<file path="src/rtl/bsg_manycore_pod_reset_sequencer.sv">
// Staggered per-pod reset release for a pod mesh array: hold all pods, then release enabled pods
// one index at a time with an optional idle gap. BSG_MANYCORE_POD_RESET_SEQ_ABORT_EN adds abort_i.
`timescale 1ns/1ps

`ifndef BSG_SAFE_CLOG2
`define BSG_SAFE_CLOG2(x) (((x) <= 1) ? 1 : $clog2(x))
`endif

module bsg_manycore_pod_reset_sequencer #(
    parameter int num_pods_x_p  = 4,
    parameter int num_pods_y_p  = 4,
    parameter int hold_cycles_p = 16,
    parameter int gap_cycles_p  = 8,
    localparam int num_pods_lp  = num_pods_x_p * num_pods_y_p,
    localparam int idx_w_lp     = `BSG_SAFE_CLOG2(num_pods_lp)
) (
    input  logic                   clk_i,
    input  logic                   reset_n_i,
    input  logic                   start_v_i,
    output logic                   start_ready_o,
    input  logic [num_pods_lp-1:0] pod_en_i,
`ifdef BSG_MANYCORE_POD_RESET_SEQ_ABORT_EN
    input  logic                   abort_i,
`endif
    output logic [num_pods_lp-1:0] pod_reset_o,
    output logic                   busy_o,
    output logic                   done_o,
    output logic [idx_w_lp-1:0]    cur_pod_o
);

    localparam int hold_w_lp = `BSG_SAFE_CLOG2(hold_cycles_p + 1);
    localparam int gap_w_lp  = `BSG_SAFE_CLOG2(gap_cycles_p + 1);

    localparam logic [hold_w_lp-1:0] hold_last_lp = hold_w_lp'(hold_cycles_p - 1);
    localparam logic [gap_w_lp-1:0]  gap_last_lp  = gap_w_lp'(gap_cycles_p - 1);
    localparam logic [idx_w_lp-1:0]  idx_last_lp  = idx_w_lp'(num_pods_lp - 1);

    localparam logic [2:0] StIdle    = 3'd0;
    localparam logic [2:0] StHold    = 3'd1;
    localparam logic [2:0] StRelease = 3'd2;
    localparam logic [2:0] StGap     = 3'd3;
    localparam logic [2:0] StDone    = 3'd4;

    logic [2:0]             state_q, state_d;
    logic [num_pods_lp-1:0] mask_q, mask_d;
    logic [num_pods_lp-1:0] pod_reset_q, pod_reset_d;
    logic [idx_w_lp-1:0]    idx_q, idx_d;
    logic [hold_w_lp-1:0]   hold_q, hold_d;
    logic [gap_w_lp-1:0]    gap_q, gap_d;
    logic                   abort_w;
    logic                   rel_w;

`ifdef BSG_MANYCORE_POD_RESET_SEQ_ABORT_EN
    assign abort_w = abort_i;
`else
    assign abort_w = 1'b0;
`endif

    assign rel_w = mask_q[idx_q];

    always_comb begin
        state_d     = state_q;
        mask_d      = mask_q;
        pod_reset_d = pod_reset_q;
        idx_d       = idx_q;
        hold_d      = hold_q;
        gap_d       = gap_q;
        case (state_q)
            StIdle: begin
                if (start_v_i) begin
                    mask_d      = pod_en_i;
                    pod_reset_d = '1;
                    hold_d      = '0;
                    state_d     = StHold;
                end
            end
            StHold: begin
                if (hold_q == hold_last_lp) begin
                    hold_d  = '0;
                    idx_d   = '0;
                    state_d = StRelease;
                end else begin
                    hold_d = hold_q + 1'b1;
                end
            end
            StRelease: begin
                if (rel_w) begin
                    pod_reset_d[idx_q] = 1'b0;
                end
                if (idx_q == idx_last_lp) begin
                    state_d = StDone;
                end else if (rel_w && (gap_cycles_p > 0)) begin
                    gap_d   = '0;
                    state_d = StGap;
                end else begin
                    idx_d = idx_q + 1'b1;
                end
            end
            StGap: begin
                if (gap_q == gap_last_lp) begin
                    gap_d   = '0;
                    idx_d   = idx_q + 1'b1;
                    state_d = StRelease;
                end else begin
                    gap_d = gap_q + 1'b1;
                end
            end
            StDone: begin
                idx_d   = '0;
                state_d = StIdle;
            end
            default: begin
                state_d = StIdle;
            end
        endcase

        // Abort wins over any in-flight step and re-asserts every pod reset.
        if (abort_w && (state_q != StIdle)) begin
            state_d     = StIdle;
            pod_reset_d = '1;
            idx_d       = '0;
            hold_d      = '0;
            gap_d       = '0;
        end
    end

    always_ff @(posedge clk_i) begin
        if (!reset_n_i) begin
            state_q     <= StIdle;
            mask_q      <= '0;
            pod_reset_q <= '1;
            idx_q       <= '0;
            hold_q      <= '0;
            gap_q       <= '0;
        end else begin
            state_q     <= state_d;
            mask_q      <= mask_d;
            pod_reset_q <= pod_reset_d;
            idx_q       <= idx_d;
            hold_q      <= hold_d;
            gap_q       <= gap_d;
        end
    end

    assign start_ready_o = (state_q == StIdle);
    assign busy_o        = (state_q != StIdle);
    assign done_o        = (state_q == StDone) & ~abort_w;
    assign pod_reset_o   = pod_reset_q;
    assign cur_pod_o     = ((state_q == StRelease) || (state_q == StGap)) ? idx_q : '0;

endmodule

</file>
<file path="config.mk">
export PLATFORM = asap7
export DESIGN_NAME = bsg_manycore_pod_reset_sequencer
export DESIGN_NICKNAME = d
export VERILOG_FILES = /design/src/rtl/bsg_manycore_pod_reset_sequencer.sv
export SDC_FILE = /design/constraint.sdc
export NUM_CORES = 1
export LEC_CHECK = 0
export ABC_AREA = 1
export BUFFER_PORTS_ARGS = -buffer_cell BUFx2_ASAP7_75t_R
export CORE_MARGIN = 1
export CORE_UTILIZATION = 55
export CORNER = WC
export DETAILED_ROUTE_END_ITERATION = 8
export PLACE_DENSITY = 0.88
export SYNTH_ARGS = -nofsm -noshare
export SYNTH_HDL_FRONTEND = slang
export SYNTH_SLANG_ARGS = --single-unit
export TNS_END_PERCENT = 5
</file>
<file path="constraint.sdc">
# times in ps, capacitances in fF
create_clock -name clk_i -period 1065 [get_ports clk_i]
set_clock_uncertainty 15 [all_clocks]
set_input_delay 159.75 -clock clk_i [delete_from_list [all_inputs] [get_ports clk_i]]
set_output_delay 159.75 -clock clk_i [all_outputs]
set_load 1 [all_outputs]
</file>
<file path="asap7_excerpts/config.mk">
# From asap7/config.mk (excerpt)
# The design's config.mk overrides what is set with ?=.
export DONT_USE_CELLS          = *x1p*_ASAP7* *xp*_ASAP7*
export DONT_USE_CELLS          += SDF* ICG*
export MIN_ROUTING_LAYER       ?= M2
export MIN_CLK_ROUTING_LAYER   ?= M4
export MAX_ROUTING_LAYER       ?= M7
</file>
<file path="asap7_excerpts/tech.lef">
# From asap7/lef/asap7_tech_1x_201209.lef (excerpt)
LAYER M1
  TYPE ROUTING ;
  DIRECTION VERTICAL ;
  PITCH 0.036 ;
  WIDTH 0.018 ;
END M1
LAYER M2
  TYPE ROUTING ;
  DIRECTION HORIZONTAL ;
  WIDTH 0.018 ;
  PITCH 0.045 0.036 ;
END M2
LAYER M3
  TYPE ROUTING ;
  DIRECTION VERTICAL ;
  PITCH 0.036 ;
  WIDTH 0.018 ;
END M3
LAYER M4
  TYPE ROUTING ;
  DIRECTION HORIZONTAL ;
  PITCH 0.048 ;
  WIDTH 0.024 ;
END M4
LAYER M5
  TYPE ROUTING ;
  DIRECTION VERTICAL ;
  PITCH 0.048 ;
  WIDTH 0.024 ;
END M5
LAYER M6
  TYPE ROUTING ;
  DIRECTION HORIZONTAL ;
  PITCH 0.064 ;
  WIDTH 0.032 ;
END M6
LAYER M7
  TYPE ROUTING ;
  DIRECTION VERTICAL ;
  PITCH 0.064 ;
  WIDTH 0.032 ;
  TYPE ROUTING ;
  DIRECTION VERTICAL ;
END M7
# From asap7/lef/asap7sc7p5t_28_R_1x_220121a.lef (excerpt)
SITE asap7sc7p5t
  CLASS CORE ;
  SIZE 0.054 BY 0.270 ;
END asap7sc7p5t
</file>
<file path="asap7_excerpts/setRC.tcl">
# From asap7/setRC.tcl (excerpt)
# Resistance in kohm and capacitance in fF, per um of wire. Final timing uses extracted values instead.
set_layer_rc -layer M2 -resistance 4.62311E-02 -capacitance 1.84542E-01
set_layer_rc -layer M3 -resistance 3.63251E-02 -capacitance 1.53955E-01
set_layer_rc -layer M4 -resistance 2.03083E-02 -capacitance 1.89434E-01
set_layer_rc -layer M5 -resistance 1.93005E-02 -capacitance 1.71593E-01
set_layer_rc -layer M6 -resistance 1.18619E-02 -capacitance 1.76146E-01
set_layer_rc -layer M7 -resistance 1.25311E-02 -capacitance 1.47030E-01
set_wire_rc -signal -resistance 3.23151E-02 -capacitance 1.73323E-01
set_wire_rc -clock -resistance 5.13971E-02 -capacitance 1.44549E-01
</file>
<file path="asap7_excerpts/cells.lib">
/* An excerpt, not the whole library; the values are those that the flow read. Cells: for some kinds
   of gate, the type with the most instances after synthesis (run 1). Some cells of the worst setup
   path after layout (run 1) are included. Delay tables are given for some arcs of that path, cut to
   the rows and columns near its slews and loads. All files have the units and conditions of the
   first. Everything else is left out. */
/* asap7/lib/NLDM/asap7sc7p5t_INVBUF_RVT_SS_nldm_220122.lib.gz */
library (asap7sc7p5t_INVBUF_RVT_SS_nldm_211120) {
  delay_model : table_lookup;
  capacitive_load_unit (1,ff);
  leakage_power_unit : "1pW";
  time_unit : "1ps";
  voltage_unit : "1V";
  input_threshold_pct_fall : 50;
  input_threshold_pct_rise : 50;
  nom_temperature : 100;
  nom_voltage : 0.63;
  output_threshold_pct_fall : 50;
  output_threshold_pct_rise : 50;
  slew_lower_threshold_pct_fall : 10;
  slew_lower_threshold_pct_rise : 10;
  slew_upper_threshold_pct_fall : 90;
  slew_upper_threshold_pct_rise : 90;
  operating_conditions (PVT_0P63V_100C) {
    process : 1;
    temperature : 100;
    voltage : 0.63;
  }
  lu_table_template (delay_template_7x7_x1) {
    variable_1 : input_net_transition;
    variable_2 : total_output_net_capacitance;
  }
  cell (BUFx2_ASAP7_75t_R) {
    area : 0.0729;
    pin (Y) {
      direction : output;
      function : "A";
      timing () {
        related_pin : "A";
        timing_sense : positive_unate;
        timing_type : combinational;
        cell_rise (delay_template_7x7_x1) {
          index_1 ("20, 40, 80");
          index_2 ("1.44, 2.88");
          values ( \
            "29.897, 35.1704", \
            "36.702, 41.9959", \
            "46.8935, 52.3365" \
          );
        }
      }
    }
    pin (A) {
      direction : input;
      capacitance : 0.5065;
      rise_capacitance : 0.5065;
      fall_capacitance : 0.506375;
    }
  }
  cell (INVx1_ASAP7_75t_R) {
    area : 0.04374;
    leakage_power () {
      value : 707.158;
    }
    pin (Y) {
      direction : output;
      function : "!A";
    }
    pin (A) {
      direction : input;
      capacitance : 0.578766;
      rise_capacitance : 0.578766;
      fall_capacitance : 0.578112;
    }
  }
  cell (INVx2_ASAP7_75t_R) {
    area : 0.05832;
    pin (Y) {
      direction : output;
      function : "!A";
      timing () {
        related_pin : "A";
        timing_sense : negative_unate;
        timing_type : combinational;
        cell_rise (delay_template_7x7_x1) {
          index_1 ("160, 320");
          index_2 ("2.88, 5.76, 11.52, 23.04");
          values ( \
            "46.119, 65.9546, 95.3076, 137.415", \
            "60.8245, 88.3944, 128.872, 187.182" \
          );
        }
      }
    }
    pin (A) {
      direction : input;
      capacitance : 1.10936;
      rise_capacitance : 1.10936;
      fall_capacitance : 1.10765;
    }
  }
}
/* asap7/lib/NLDM/asap7sc7p5t_OA_RVT_SS_nldm_211120.lib.gz */
library (asap7sc7p5t_OA_RVT_SS_nldm_211120) {
  cell (OAI21x1_ASAP7_75t_R) {
    area : 0.11664;
    leakage_power () {
      value : 1909.21;
    }
    pin (Y) {
      direction : output;
      function : "(!A1 * !A2) + (!B)";
    }
    pin (A1) {
      direction : input;
      capacitance : 1.02824;
      rise_capacitance : 1.02824;
      fall_capacitance : 1.01848;
    }
    pin (A2) {
      direction : input;
      capacitance : 0.874367;
      rise_capacitance : 0.874367;
      fall_capacitance : 0.872499;
    }
    pin (B) {
      direction : input;
      capacitance : 1.16756;
      rise_capacitance : 1.16664;
      fall_capacitance : 1.16756;
    }
  }
}
/* asap7/lib/NLDM/asap7sc7p5t_SEQ_RVT_SS_nldm_220123.lib */
library (asap7sc7p5t_SEQ_RVT_SS_nldm_220123) {
  lu_table_template (delay_template_7x7) {
    variable_1 : input_net_transition;
    variable_2 : total_output_net_capacitance;
  }
  cell (DFFHQNx1_ASAP7_75t_R) {
    area : 0.2916;
    leakage_power () {
      value : 3148.24;
    }
    pin (QN) {
      direction : output;
      function : "IQN";
      timing () {
        related_pin : "CLK";
        timing_sense : non_unate;
        timing_type : rising_edge;
        cell_fall (delay_template_7x7) {
          index_1 ("40, 80, 160");
          index_2 ("11.52, 23.04");
          values ( \
            "152.842, 209.916", \
            "163.476, 220.554", \
            "178.431, 235.508" \
          );
        }
      }
    }
    pin (CLK) {
      direction : input;
      capacitance : 0.446638;
      rise_capacitance : 0.446567;
      fall_capacitance : 0.446638;
    }
    pin (D) {
      direction : input;
      capacitance : 0.524726;
      rise_capacitance : 0.524726;
      fall_capacitance : 0.518657;
    }
    ff (IQN,IQNN) {
      clocked_on : "CLK";
      next_state : "!D";
    }
  }
}
/* asap7/lib/NLDM/asap7sc7p5t_SIMPLE_RVT_SS_nldm_211120.lib.gz */
library (asap7sc7p5t_SIMPLE_RVT_SS_nldm_211120) {
  lu_table_template (delay_template_7x7_x1) {
    variable_1 : input_net_transition;
    variable_2 : total_output_net_capacitance;
  }
  cell (AND3x1_ASAP7_75t_R) {
    area : 0.08748;
    pin (Y) {
      direction : output;
      function : "(A * B * C)";
      timing () {
        related_pin : "A";
        timing_sense : positive_unate;
        timing_type : combinational;
        cell_rise (delay_template_7x7_x1) {
          index_1 ("80, 160");
          index_2 ("0.72, 1.44, 2.88");
          values ( \
            "51.2541, 57.2655, 67.7861", \
            "64.2065, 70.3738, 81.1003" \
          );
        }
      }
    }
    pin (A) {
      direction : input;
      capacitance : 0.548668;
      rise_capacitance : 0.547046;
      fall_capacitance : 0.548668;
    }
    pin (B) {
      direction : input;
      capacitance : 0.511133;
      rise_capacitance : 0.511133;
      fall_capacitance : 0.501984;
    }
    pin (C) {
      direction : input;
      capacitance : 0.510343;
      rise_capacitance : 0.510343;
      fall_capacitance : 0.499426;
    }
  }
}
</file>
Cells and area after synthesis (run 1), for the excerpt's cell types
Cells by type: INVx1 (count 49, area 2.143 um2); DFFHQNx1 (count 48, area 13.997 um2); OAI21x1 (count 41, area 4.782 um2); BUFx2 (count 12, area 0.875 um2); AND3x1 (count 11, area 0.962 um2); INVx2 (count 7, area 0.408 um2); other types (22) (count 191, area 20.543 um2); all cells (count 359, area 43.711 um2).

Slew, load and delay along the final worst setup path (run 1)
Loads are pin plus wire capacitance. Wire resistance can move a delay away from a plain table lookup.

Path kind: flip-flop to output port. Clock arrival at the launching flip-flop: 83.9 ps.

Arc by arc: DFFHQNx1 (timing arc CLK to QN, edge in and out rise to fall, wire delay to the input 0.0 ps, input slew 63.2 ps, output load 15.13 fF, cell delay 175.6 ps); INVx2 (timing arc A to Y, edge in and out fall to rise, wire delay to the input 1.6 ps, input slew 178.8 ps, output load 10.89 fF, cell delay 95.4 ps); AND3x1 (timing arc A to Y, edge in and out rise to rise, wire delay to the input 0.4 ps, input slew 125.0 ps, output load 1.11 fF, cell delay 61.8 ps); BUFx2 (timing arc A to Y, edge in and out rise to rise, wire delay to the input 0.2 ps, input slew 28.1 ps, output load 1.22 fF, cell delay 31.8 ps).

Arrival time: 450.8 ps. Required time: 890.2 ps. Setup slack: 439.4 ps.

==> results.json, run 1 <==
{
  "firstDrtPassIters": 3,
  "post_cts_resized": 0,
  "area_delta_synth_final_pct": 6.337,
  "synthCells": 359,
  "finalMaxSlewViolations": 0,
  "antenna_left": 0,
  "fp.dieW_um": 10.91,
  "slowest_stage": "DFFHQNx1",
  "cts-hold-fix-buffers": 0,
  "wl_per_cell_um": 1.513,
  "ys_types": 28,
  "vias": 2807,
  "peakVddDrop_mv": 0.8786,
  "final.min_clock_period_ps": 625.6,
  "nets": 402,
  "grt_pass1_vias": 2795,
  "drive_above_1_share": 0.2760,
  "max_freq_ghz": 1.598,
  "tns_ps": 0,
  "fin_crit_sh": 0.5874,
  "path_cells": "INVx2, AND3x1, BUFx2",
  "tightestPinTransition_ps": 237.0,
  "r2r_cells": 11,
  "status": "finished, final reports clean",
  "m3_length_um": 340,
  "std_cell_rows": 32,
  "reg2reg_slack_ps": 497,
  "route.m4.wl_um": 51,
  "cpPeakStageDelay_ps": 176,
  "final_area_um2": 46.48,
  "wl_m2_um": 269,
  "insertion_delay_ps": 86,
  "hold_viol": 0,
  "io_pins": 42,
  "grt_pass1_wl_um": 1204,
  "r2r_start": "idx_q[0]",
  "crit_arrival_ps": 451,
  "initialDrtViolationCount": 81,
  "layout_common_cells": "INVx1, BUFx2, DFFHQNx1",
  "hp-start": "pod_reset_o[2]",
  "post-dp-hpwl_um": 531.3,
  "synth_nets": 378,
  "worst_setup_path_start_kind": "register",
  "yosysWarnings": 1,
  "cts_tree": "done",
  "diodes": 0,
  "multi_input_area_um2": 23.82,
  "syn-cell-area_um2": 43.71,
  "whs_endpoint": "pod_reset_o[2]",
  "avgSynthCellArea_um2": 0.1218,
  "finalNonFillerCells": 448,
  "slew_headroom": 0.2595,
  "power_density_nw_per_um2": 3231,
  "crit_type": "register to output port",
  "p_leak_uw": 0.5430,
  "cap_viol_max_count": 0,
  "cts_buffers": 5,
  "critPathTopFamily": "flip-flops",
  "die_h_um": 10.91,
  "cts_setup_buffers": 0,
  "clock_sinks": 48,
  "io_buffers": 41,
  "finalSetupViolations": 0,
  "critPathRequiredTime_ps": 890,
  "overflow": 0,
  "clk_pin_slew_worst_paths_ps": 68,
  "worstReg2RegEnd": "pod_reset_o[0]",
  "wirelength_um": 678,
  "dp_cells": 440,
  "initial_core_util": 0.5713,
  "h-tree-depth": 2,
  "synthFlopType": "DFFHQNx1",
  "routed_via_density": 6.266,
  "die_area_um2": 119.1,
  "end_kind": "output port",
  "hold_depth": 1,
  "clock-root-buffer": "BUFx2",
  "core_um2": 76.52,
  "place.gp.congestion": 0.5248,
  "grt_usage": 0.07471,
  "final.fill_count": 437,
  "total_power_uw": 150.2,
  "regArea_um2": 14.00,
  "rsz0062_at_grt": "no",
  "drc": 0,
  "hold_path_class": "register to register",
  "grt_start_max_net_pins": 43,
  "final_common_cell": "INVx1",
  "seq_area_frac_synth": 0.3202,
  "synth_seq_cells": 48,
  "critPathBufInv": 2,
  "crit_fanout": 12,
  "synthArstFlopShare": 0,
  "cts.path.max_buffers": 2,
  "post_dp_cell_area_um2": 45.59
}
==> layout make-up <==
class / count / area share
sequential: 48 / 0.3011
timing repair buffer: 43 / 0.06744
inverter: 58 / 0.05960
multi-input combinational: 227 / 0.5125
clock buffer: 8 / 0.01913
tap: 64 / 0.04015
==> layer usage <==
layer	GRT usage	part of all wire	vias up
M7	0	0	-
M6	0	0	0
M5	0.02049	0.024	0
M4	0.02073	0.075	23
M3	0.1541	0.50	112
M2	0.1667	0.40	1477
M1	-	-	1195
==> synthesized netlist by cell type, types with 2 or more instances <==
master | instances | area, µm²
OAI21x1 | 41 | 4.782
BUFx4f | 2 | 0.2333
NAND2x1 | 32 | 2.799
INVx2 | 7 | 0.4082
NAND3x1 | 5 | 0.8019
OA211x2 | 10 | 1.166
BUFx2 | 12 | 0.8748
BUFx3 | 2 | 0.1750
OR3x1 | 13 | 1.137
AO21x1 | 9 | 0.7873
INVx1 | 49 | 2.143
AND3x1 | 11 | 0.9623
BUFx6f | 6 | 0.8748
AOI21x1 | 35 | 4.082
OA21x2 | 18 | 1.837
AND2x2 | 8 | 0.6998
NOR2x2 | 7 | 1.021
BUFx12f | 2 | 0.5249
NOR3x1 | 3 | 0.4811
DFFHQNx1 | 48 | 14.00
NOR2x1 | 32 | 2.799
==> where the power goes <==
part           total, µW  internal [µW]  switching (µW)  leakage [µW]
registers           58.5           52.6            5.71         0.139
clock network       24.4           11.3            13.1        0.0151
logic               67.3           25.6            41.3         0.389
total                150           89.5            60.2         0.543
==> per-stage QoR <==
step | hold slack [ps] | setup WS, ps | util
2_1_floorplan | 59.65 | 650.8 | -
3_5_place_dp | 62.36 | 511.5 | 0.5958
6_report | 60.37 | 439.4 | 0.6075
5_1_grt | 62.29 | 421.5 | 0.6075
3_3_place_gp | 61.76 | 518.3 | 0.5958
4_1_cts | 60.94 | 436.3 | 0.6075
==> flip-flops by register name (all words and copies together), names as in the netlist <==
register / cells
gap_q: 4
hold_q: 5
idx_q: 4
mask_q: 16
pod_reset_o: 16
state_q: 3
==> cells by family after synthesis <==
| logic type | share of synthesized area |
|---|---|
| simple gates | 0.2555 |
| compound gates | 0.2895 |
| buf+inv | 0.1348 |
| flops | 0.3202 |
==> worst max-delay path by stage <==
stage	startpoint	endpoint	slack, ps	cells after the start
after CTS	idx_q[1]	cur_pod_o[1]	436	3
after global placement	idx_q[0]	pod_reset_o[11]	518	11
final	idx_q[1]	cur_pod_o[1]	439	3
after floorplan	state_q[1]	state_q[1]	651	8
after global routing	idx_q[1]	cur_pod_o[1]	422	3
after detailed placement	idx_q[0]	pod_reset_o[11]	511	11
No activity file was read; power rests on OpenSTA's default activity.
==> run 2: changes to the inputs <==
--- a/config.mk
+++ b/config.mk
@@ -8,7 +8,7 @@
 export ABC_AREA = 1
 export BUFFER_PORTS_ARGS = -buffer_cell BUFx2_ASAP7_75t_R
 export CORE_MARGIN = 1
-export CORE_UTILIZATION = 55
+export CORE_UTILIZATION = 53
 export CORNER = WC
 export DETAILED_ROUTE_END_ITERATION = 8
 export PLACE_DENSITY = 0.88
==> constraint.sdc (replaced) <==
# times in ps, capacitances in fF
create_clock -name clk_i -period 540 [get_ports clk_i]
set_clock_uncertainty 15 [all_clocks]
set_input_delay 81 -clock clk_i [delete_from_list [all_inputs] [get_ports clk_i]]
set_output_delay 81 -clock clk_i [all_outputs]
set_load 1 [all_outputs]
==> run 2 against run 1 <==
Net effect: die area increased by 3.1%; clock power increased by 62%; routed wire length increased by 1.8%; sequential cell count unchanged; power increased by 92%; via count increased by 3.1%; critical path type is now register to register; cell area increased by 1.7%; setup slack got worse by 400 ps; critical endpoint is now pod_reset_o[4]; non-clock buffer count increased by 12; first-iteration DRC count decreased by 31%.
==> results.json, run 2 (synthesis results as in run 1) <==
{
  "drc": 0,
  "grt_pass1_wl_um": 1208,
  "routed.top_layer": "M5",
  "initialDrtViolationCount": 56,
  "worstSetupPathDepth": 10,
  "swShare": 0.4132,
  "fp.dieW_um": 11.08,
  "tightestPinTransition_ps": 164.5,
  "cap_viol_max_count": 0,
  "path_common_cell": "OAI21x1",
  "comb_power_share": 0.459,
  "rsz0062_at_grt": "no",
  "cpPeakStageDelay_ps": 123,
  "finalMaxSlewViolations": 0,
  "clk_pin_slew_worst_paths_ps": 71,
  "insertion_delay_ps": 87,
  "routed_via_density": 6.266,
  "overflow": 0,
  "area_delta_synth_final_pct": 8.138,
  "clock-root-buffer": "BUFx2",
  "core_um2": 80.35,
  "io_pins": 42,
  "antenna_left": 0,
  "critPathBufInv": 3,
  "end_kind": "register",
  "layout_common_cells": "BUFx2, INVx1, DFFHQNx1",
  "grt_usage": 0.07347,
  "post-dp-hpwl_um": 532.3,
  "m3_length_um": 346,
  "place.gp.congestion": 0.5145,
  "die_area_um2": 122.8,
  "h-tree-depth": 2,
  "grt_pass1_vias": 2815,
  "wl_per_cell_um": 1.494,
  "route.m4.wl_um": 54,
  "power.switching_uw": 119.1,
  "worst_setup_path_start_kind": "register",
  "r2r_cells": 10,
  "wirelength_um": 690,
  "cts.path.max_buffers": 2,
  "std_cell_rows": 33,
  "firstDrtPassIters": 3,
  "cts_buffers": 5,
  "hold_path_class": "primary input to register",
  "diodes": 0,
  "clkPwrFrac": 0.137,
  "holdWs_ps": 7.836,
  "fin_crit_sh": 0.9334,
  "crit_fanout": 20,
  "peakVddDrop_mv": 2.083,
  "max_freq_ghz": 1.984,
  "drive_above_1_share": 0.3005,
  "io_buffers": 41,
  "critPathRequiredTime_ps": 584,
  "grt_start_max_net_pins": 43,
  "initial_core_util": 0.5440,
  "slowest_stage": "DFFHQNx2",
  "p_leak_uw": 0.5553,
  "wl_m2_um": 272,
  "nets": 414,
  "crit_type": "register to register",
  "hold_viol": 0,
  "final_common_cell": "BUFx2",
  "path_cells": "BUFx5, NOR2x1, INVx1, AOI21x1, OAI21x1, NAND2x1, OAI21x1, BUFx3, AOI21x1, OAI21x1",
  "slew_headroom": 0.4858,
  "critPathTopFamily": "buffers and inverters",
  "clock_sinks": 48,
  "finalSetupViolations": 0,
  "cts_setup_buffers": 0,
  "die_h_um": 11.08,
  "power_density_nw_per_um2": 6096,
  "cts_tree": "done",
  "vias": 2895,
  "internal_power_uw": 168.5,
  "status": "finished, final reports clean",
  "seqPwrFrac": 0.403,
  "final.min_clock_period_ps": 504.1,
  "tns_ps": 0,
  "crit_arrival_ps": 548,
  "hold_depth": 2
}
## run 2: final timing paths
| path | from | slack (ps) | to |
|---|---|---|---|
| max | idx_q[0] | 36 | pod_reset_o[4] |
| min | pod_en_i[10] | 8 | mask_q[10] |
| max reg2reg | idx_q[0] | 36 | pod_reset_o[4] |
| min reg2reg | pod_reset_o[14] | 60 | pod_reset_o[14] |
## run 2: worst reg2reg max path, stage by stage (launching register included)
cell	delay, ps
DFFHQNx2	123
BUFx5	69
NOR2x1	41
INVx1	21
AOI21x1	18
OAI21x1	25
NAND2x1	17
OAI21x1	18
BUFx3	69
AOI21x1	39
OAI21x1	23
## run 2: metal layers
metal,up-vias,track usage
M1,1219,-
M2,1536,0.1617
M3,119,0.1512
M4,21,0.02661
M5,0,0.01672
M6,0,0
M7,-,0
## run 2: final cells by class
cell class	count	area [µm²]
Clock buffer	7	0.5978
Inverter	58	2.770
Clock inverter	1	0.07290
Multi-Input combinational cell	227	23.82
Fill cell	433	33.08
Timing Repair Buffer	55	4.068
Tap cell	66	1.925
Sequential cell	48	14.01
## run 2: through the flow
step	total power (µW)	util	worst slack (ps)	cell area (µm²)	std cells
4_1_cts	288.3	0.5837	39.71	46.90	457
3_5_place_dp	251.4	0.5736	57.96	46.09	447
5_1_grt	298.5	0.5883	14.82	47.27	462
6_report	288.1	0.5883	35.95	47.27	462
3_3_place_gp	249.2	0.5736	65.35	46.09	447
2_1_floorplan	249.3	-	125.8	43.71	359
## run 2: power by group through the flow
stage | clock network, µW | registers (µW) | logic, µW
2_1_floorplan | 0 | 118 | 131
3_3_place_gp | 0 | 120 | 130
3_5_place_dp | 0 | 120 | 131
4_1_cts | 40.1 | 116 | 132
5_1_grt | 42.1 | 117 | 139
6_report | 39.6 | 116 | 132
## run 2: repair_timing
action | in CTS | in global routing
endpoints found under the hold margin | 2 | 5
hold buffers | 2 | 5
gates resized for setup | 0 | 0
==> run 3: changes to the inputs <==
--- a/config.mk
+++ b/config.mk
@@ -7,11 +7,12 @@
 export LEC_CHECK = 0
 export ABC_AREA = 1
 export BUFFER_PORTS_ARGS = -buffer_cell BUFx2_ASAP7_75t_R
-export CORE_MARGIN = 1
-export CORE_UTILIZATION = 53
+export CORE_MARGIN = 2
+export CORE_UTILIZATION = 54
 export CORNER = WC
+export CTS_BUF_LIST = BUFx8_ASAP7_75t_R
 export DETAILED_ROUTE_END_ITERATION = 8
-export PLACE_DENSITY = 0.88
+export PLACE_DENSITY = 0.89
 export SYNTH_ARGS = -nofsm -noshare
 export SYNTH_HDL_FRONTEND = slang
 export SYNTH_SLANG_ARGS = --single-unit
==> run 3 against run 2 <==
Net effect: sequential power is essentially flat; sequential cell count stayed put; cell count is 2.2% lower; combinational power about the same; global-route usage down 1.8 points; critical endpoint is now pod_reset_o[6].
==> results.json, run 3 (synthesis results as in run 1) <==
{
  "slew_headroom": 0.4706,
  "peakVddDrop_mv": 2.276,
  "drive_above_1_share": 0.2861,
  "hold_viol": 0,
  "grt_pass1_wl_um": 1253,
  "worst_setup_path_start_kind": "register",
  "clk_pin_slew_worst_paths_ps": 26,
  "insertion_delay_ps": 70,
  "seqPwrFrac": 0.387,
  "tns_ps": 0,
  "die_area_um2": 168.9,
  "post_cts_resized": 0,
  "cts_buffers": 5,
  "layout_common_cells": "INVx1, DFFHQNx1, BUFx2",
  "clock-root-buffer": "BUFx8",
  "regArea_um2": 14.01,
  "overflow": 0,
  "slowest_stage": "DFFHQNx2",
  "crit_fanout": 20,
  "routed_via_density": 6.261,
  "grt_usage": 0.05532,
  "cts_tree": "done",
  "antenna_left": 0,
  "multi_input_area_um2": 23.82,
  "final.min_clock_period_ps": 512.2,
  "post-dp-hpwl_um": 597.4,
  "grt_pass1_vias": 2744,
  "max_freq_ghz": 1.952,
  "rsz0062_at_grt": "no",
  "status": "finished, final reports clean",
  "io_pins": 42,
  "end_kind": "register",
  "fin_crit_sh": 0.9485,
  "nets": 406,
  "fp.dieW_um": 13.00,
  "initial_core_util": 0.5678,
  "swShare": 0.3994,
  "die_h_um": 13.00,
  "path_cells": "BUFx3, NOR2x1, INVx1, AOI21x1, OAI21x1, NAND2x1, OAI21x1, BUFx3, AOI21x1, OAI21x1",
  "crit_arrival_ps": 543,
  "cap_viol_max_count": 0,
  "power_density_nw_per_um2": 6446,
  "internal_power_uw": 181.5,
  "hold_path_class": "primary input to register",
  "core_um2": 76.98,
  "final_area_um2": 47.02,
  "vias": 2830,
  "wl_per_cell_um": 1.679,
  "crit_type": "register to register",
  "finalSetupViolations": 0,
  "h-tree-depth": 2,
  "place.gp.congestion": 0.5510,
  "power.switching_uw": 121.1,
  "clkPwrFrac": 0.179,
  "cts-hold-fix-buffers": 0,
  "cpPeakStageDelay_ps": 118,
  "final_common_cell": "INVx1",
  "path_common_cell": "OAI21x1",
  "p_leak_uw": 0.5565,
  "clock_sinks": 48,
  "io_buffers": 41,
  "std_cell_rows": 32,
  "fin_util": 0.6108,
  "wirelength_um": 759,
  "cts_setup_buffers": 0,
  "initialDrtViolationCount": 43,
  "cts.path.max_buffers": 2,
  "firstDrtPassIters": 4,
  "grt_start_max_net_pins": 43,
  "tightestPinTransition_ps": 169.4,
  "total_power_uw": 303.1,
  "drc": 0,
  "final.fill_count": 405,
  "finalMaxSlewViolations": 0,
  "post_dp_cell_area_um2": 45.93,
  "area_delta_synth_final_pct": 7.571,
  "critPathRequiredTime_ps": 571,
  "comb_power_share": 0.434,
  "diodes": 0
}
run 3: cell count changes in the layout (fill, tap and decap cells not counted):
cell,before,now
BUFx2,58,45
BUFx3,1,2
BUFx4f,2,0
BUFx5,1,0
BUFx8,0,5
INVx2,7,8
INVx4,0,1
run 3: cell type report:
cell class              count  area share
clock inverters             3    0.004651
well taps                  64     0.03969
multi-input cells         227      0.5067
flip-flops and latches     48      0.2980
inverters                  58     0.05891
clock buffers               5     0.01860
repair buffers             47     0.07349
run 3: per-layer routing:
| metal | global-route usage | wire length [µm] | vias up |
|---|---|---|---|
| M7 | 0 | 0 | - |
| M6 | 0 | 0 | 0 |
| M5 | 0.01609 | 30 | 0 |
| M4 | 0.01951 | 76 | 30 |
| M3 | 0.1148 | 380 | 139 |
| M2 | 0.1173 | 272 | 1458 |
| M1 | - | - | 1203 |
run 3: power by group through the flow:
stage	Clock [µW]	Sequential, µW	Combinational [µW]
final	54.4	117	132
after global routing	57.6	118	138
after CTS	55.0	117	132
after detailed placement	0	120	131
after global placement	0	120	129
after floorplan	0	118	131
run 3: per-stage QoR:
step	setup slack, ps	cells	hold WS (ps)
5_1_grt	17.59	452	28.70
6_report	27.81	452	30.90
3_5_place_dp	37.05	444	62.27
2_1_floorplan	125.8	359	59.65
3_3_place_gp	47.72	444	61.88
4_1_cts	34.57	452	30.04
run 3: worst max-delay path: cells and delay by family (launching register included):
family | cells | cell delay [ps]
buf+inv | 3 | 166
simple gates | 2 | 60
flops | 1 | 118
compound gates | 5 | 118
run 3: worst paths after layout:
check	startpoint	cells after the start	endpoint	slack, ps
max	idx_q[0]	10	pod_reset_o[6]	28
min	pod_en_i[12]	3	mask_q[12]	31
max reg2reg	idx_q[0]	10	pod_reset_o[6]	28
min reg2reg	pod_reset_o[4]	1	pod_reset_o[4]	61
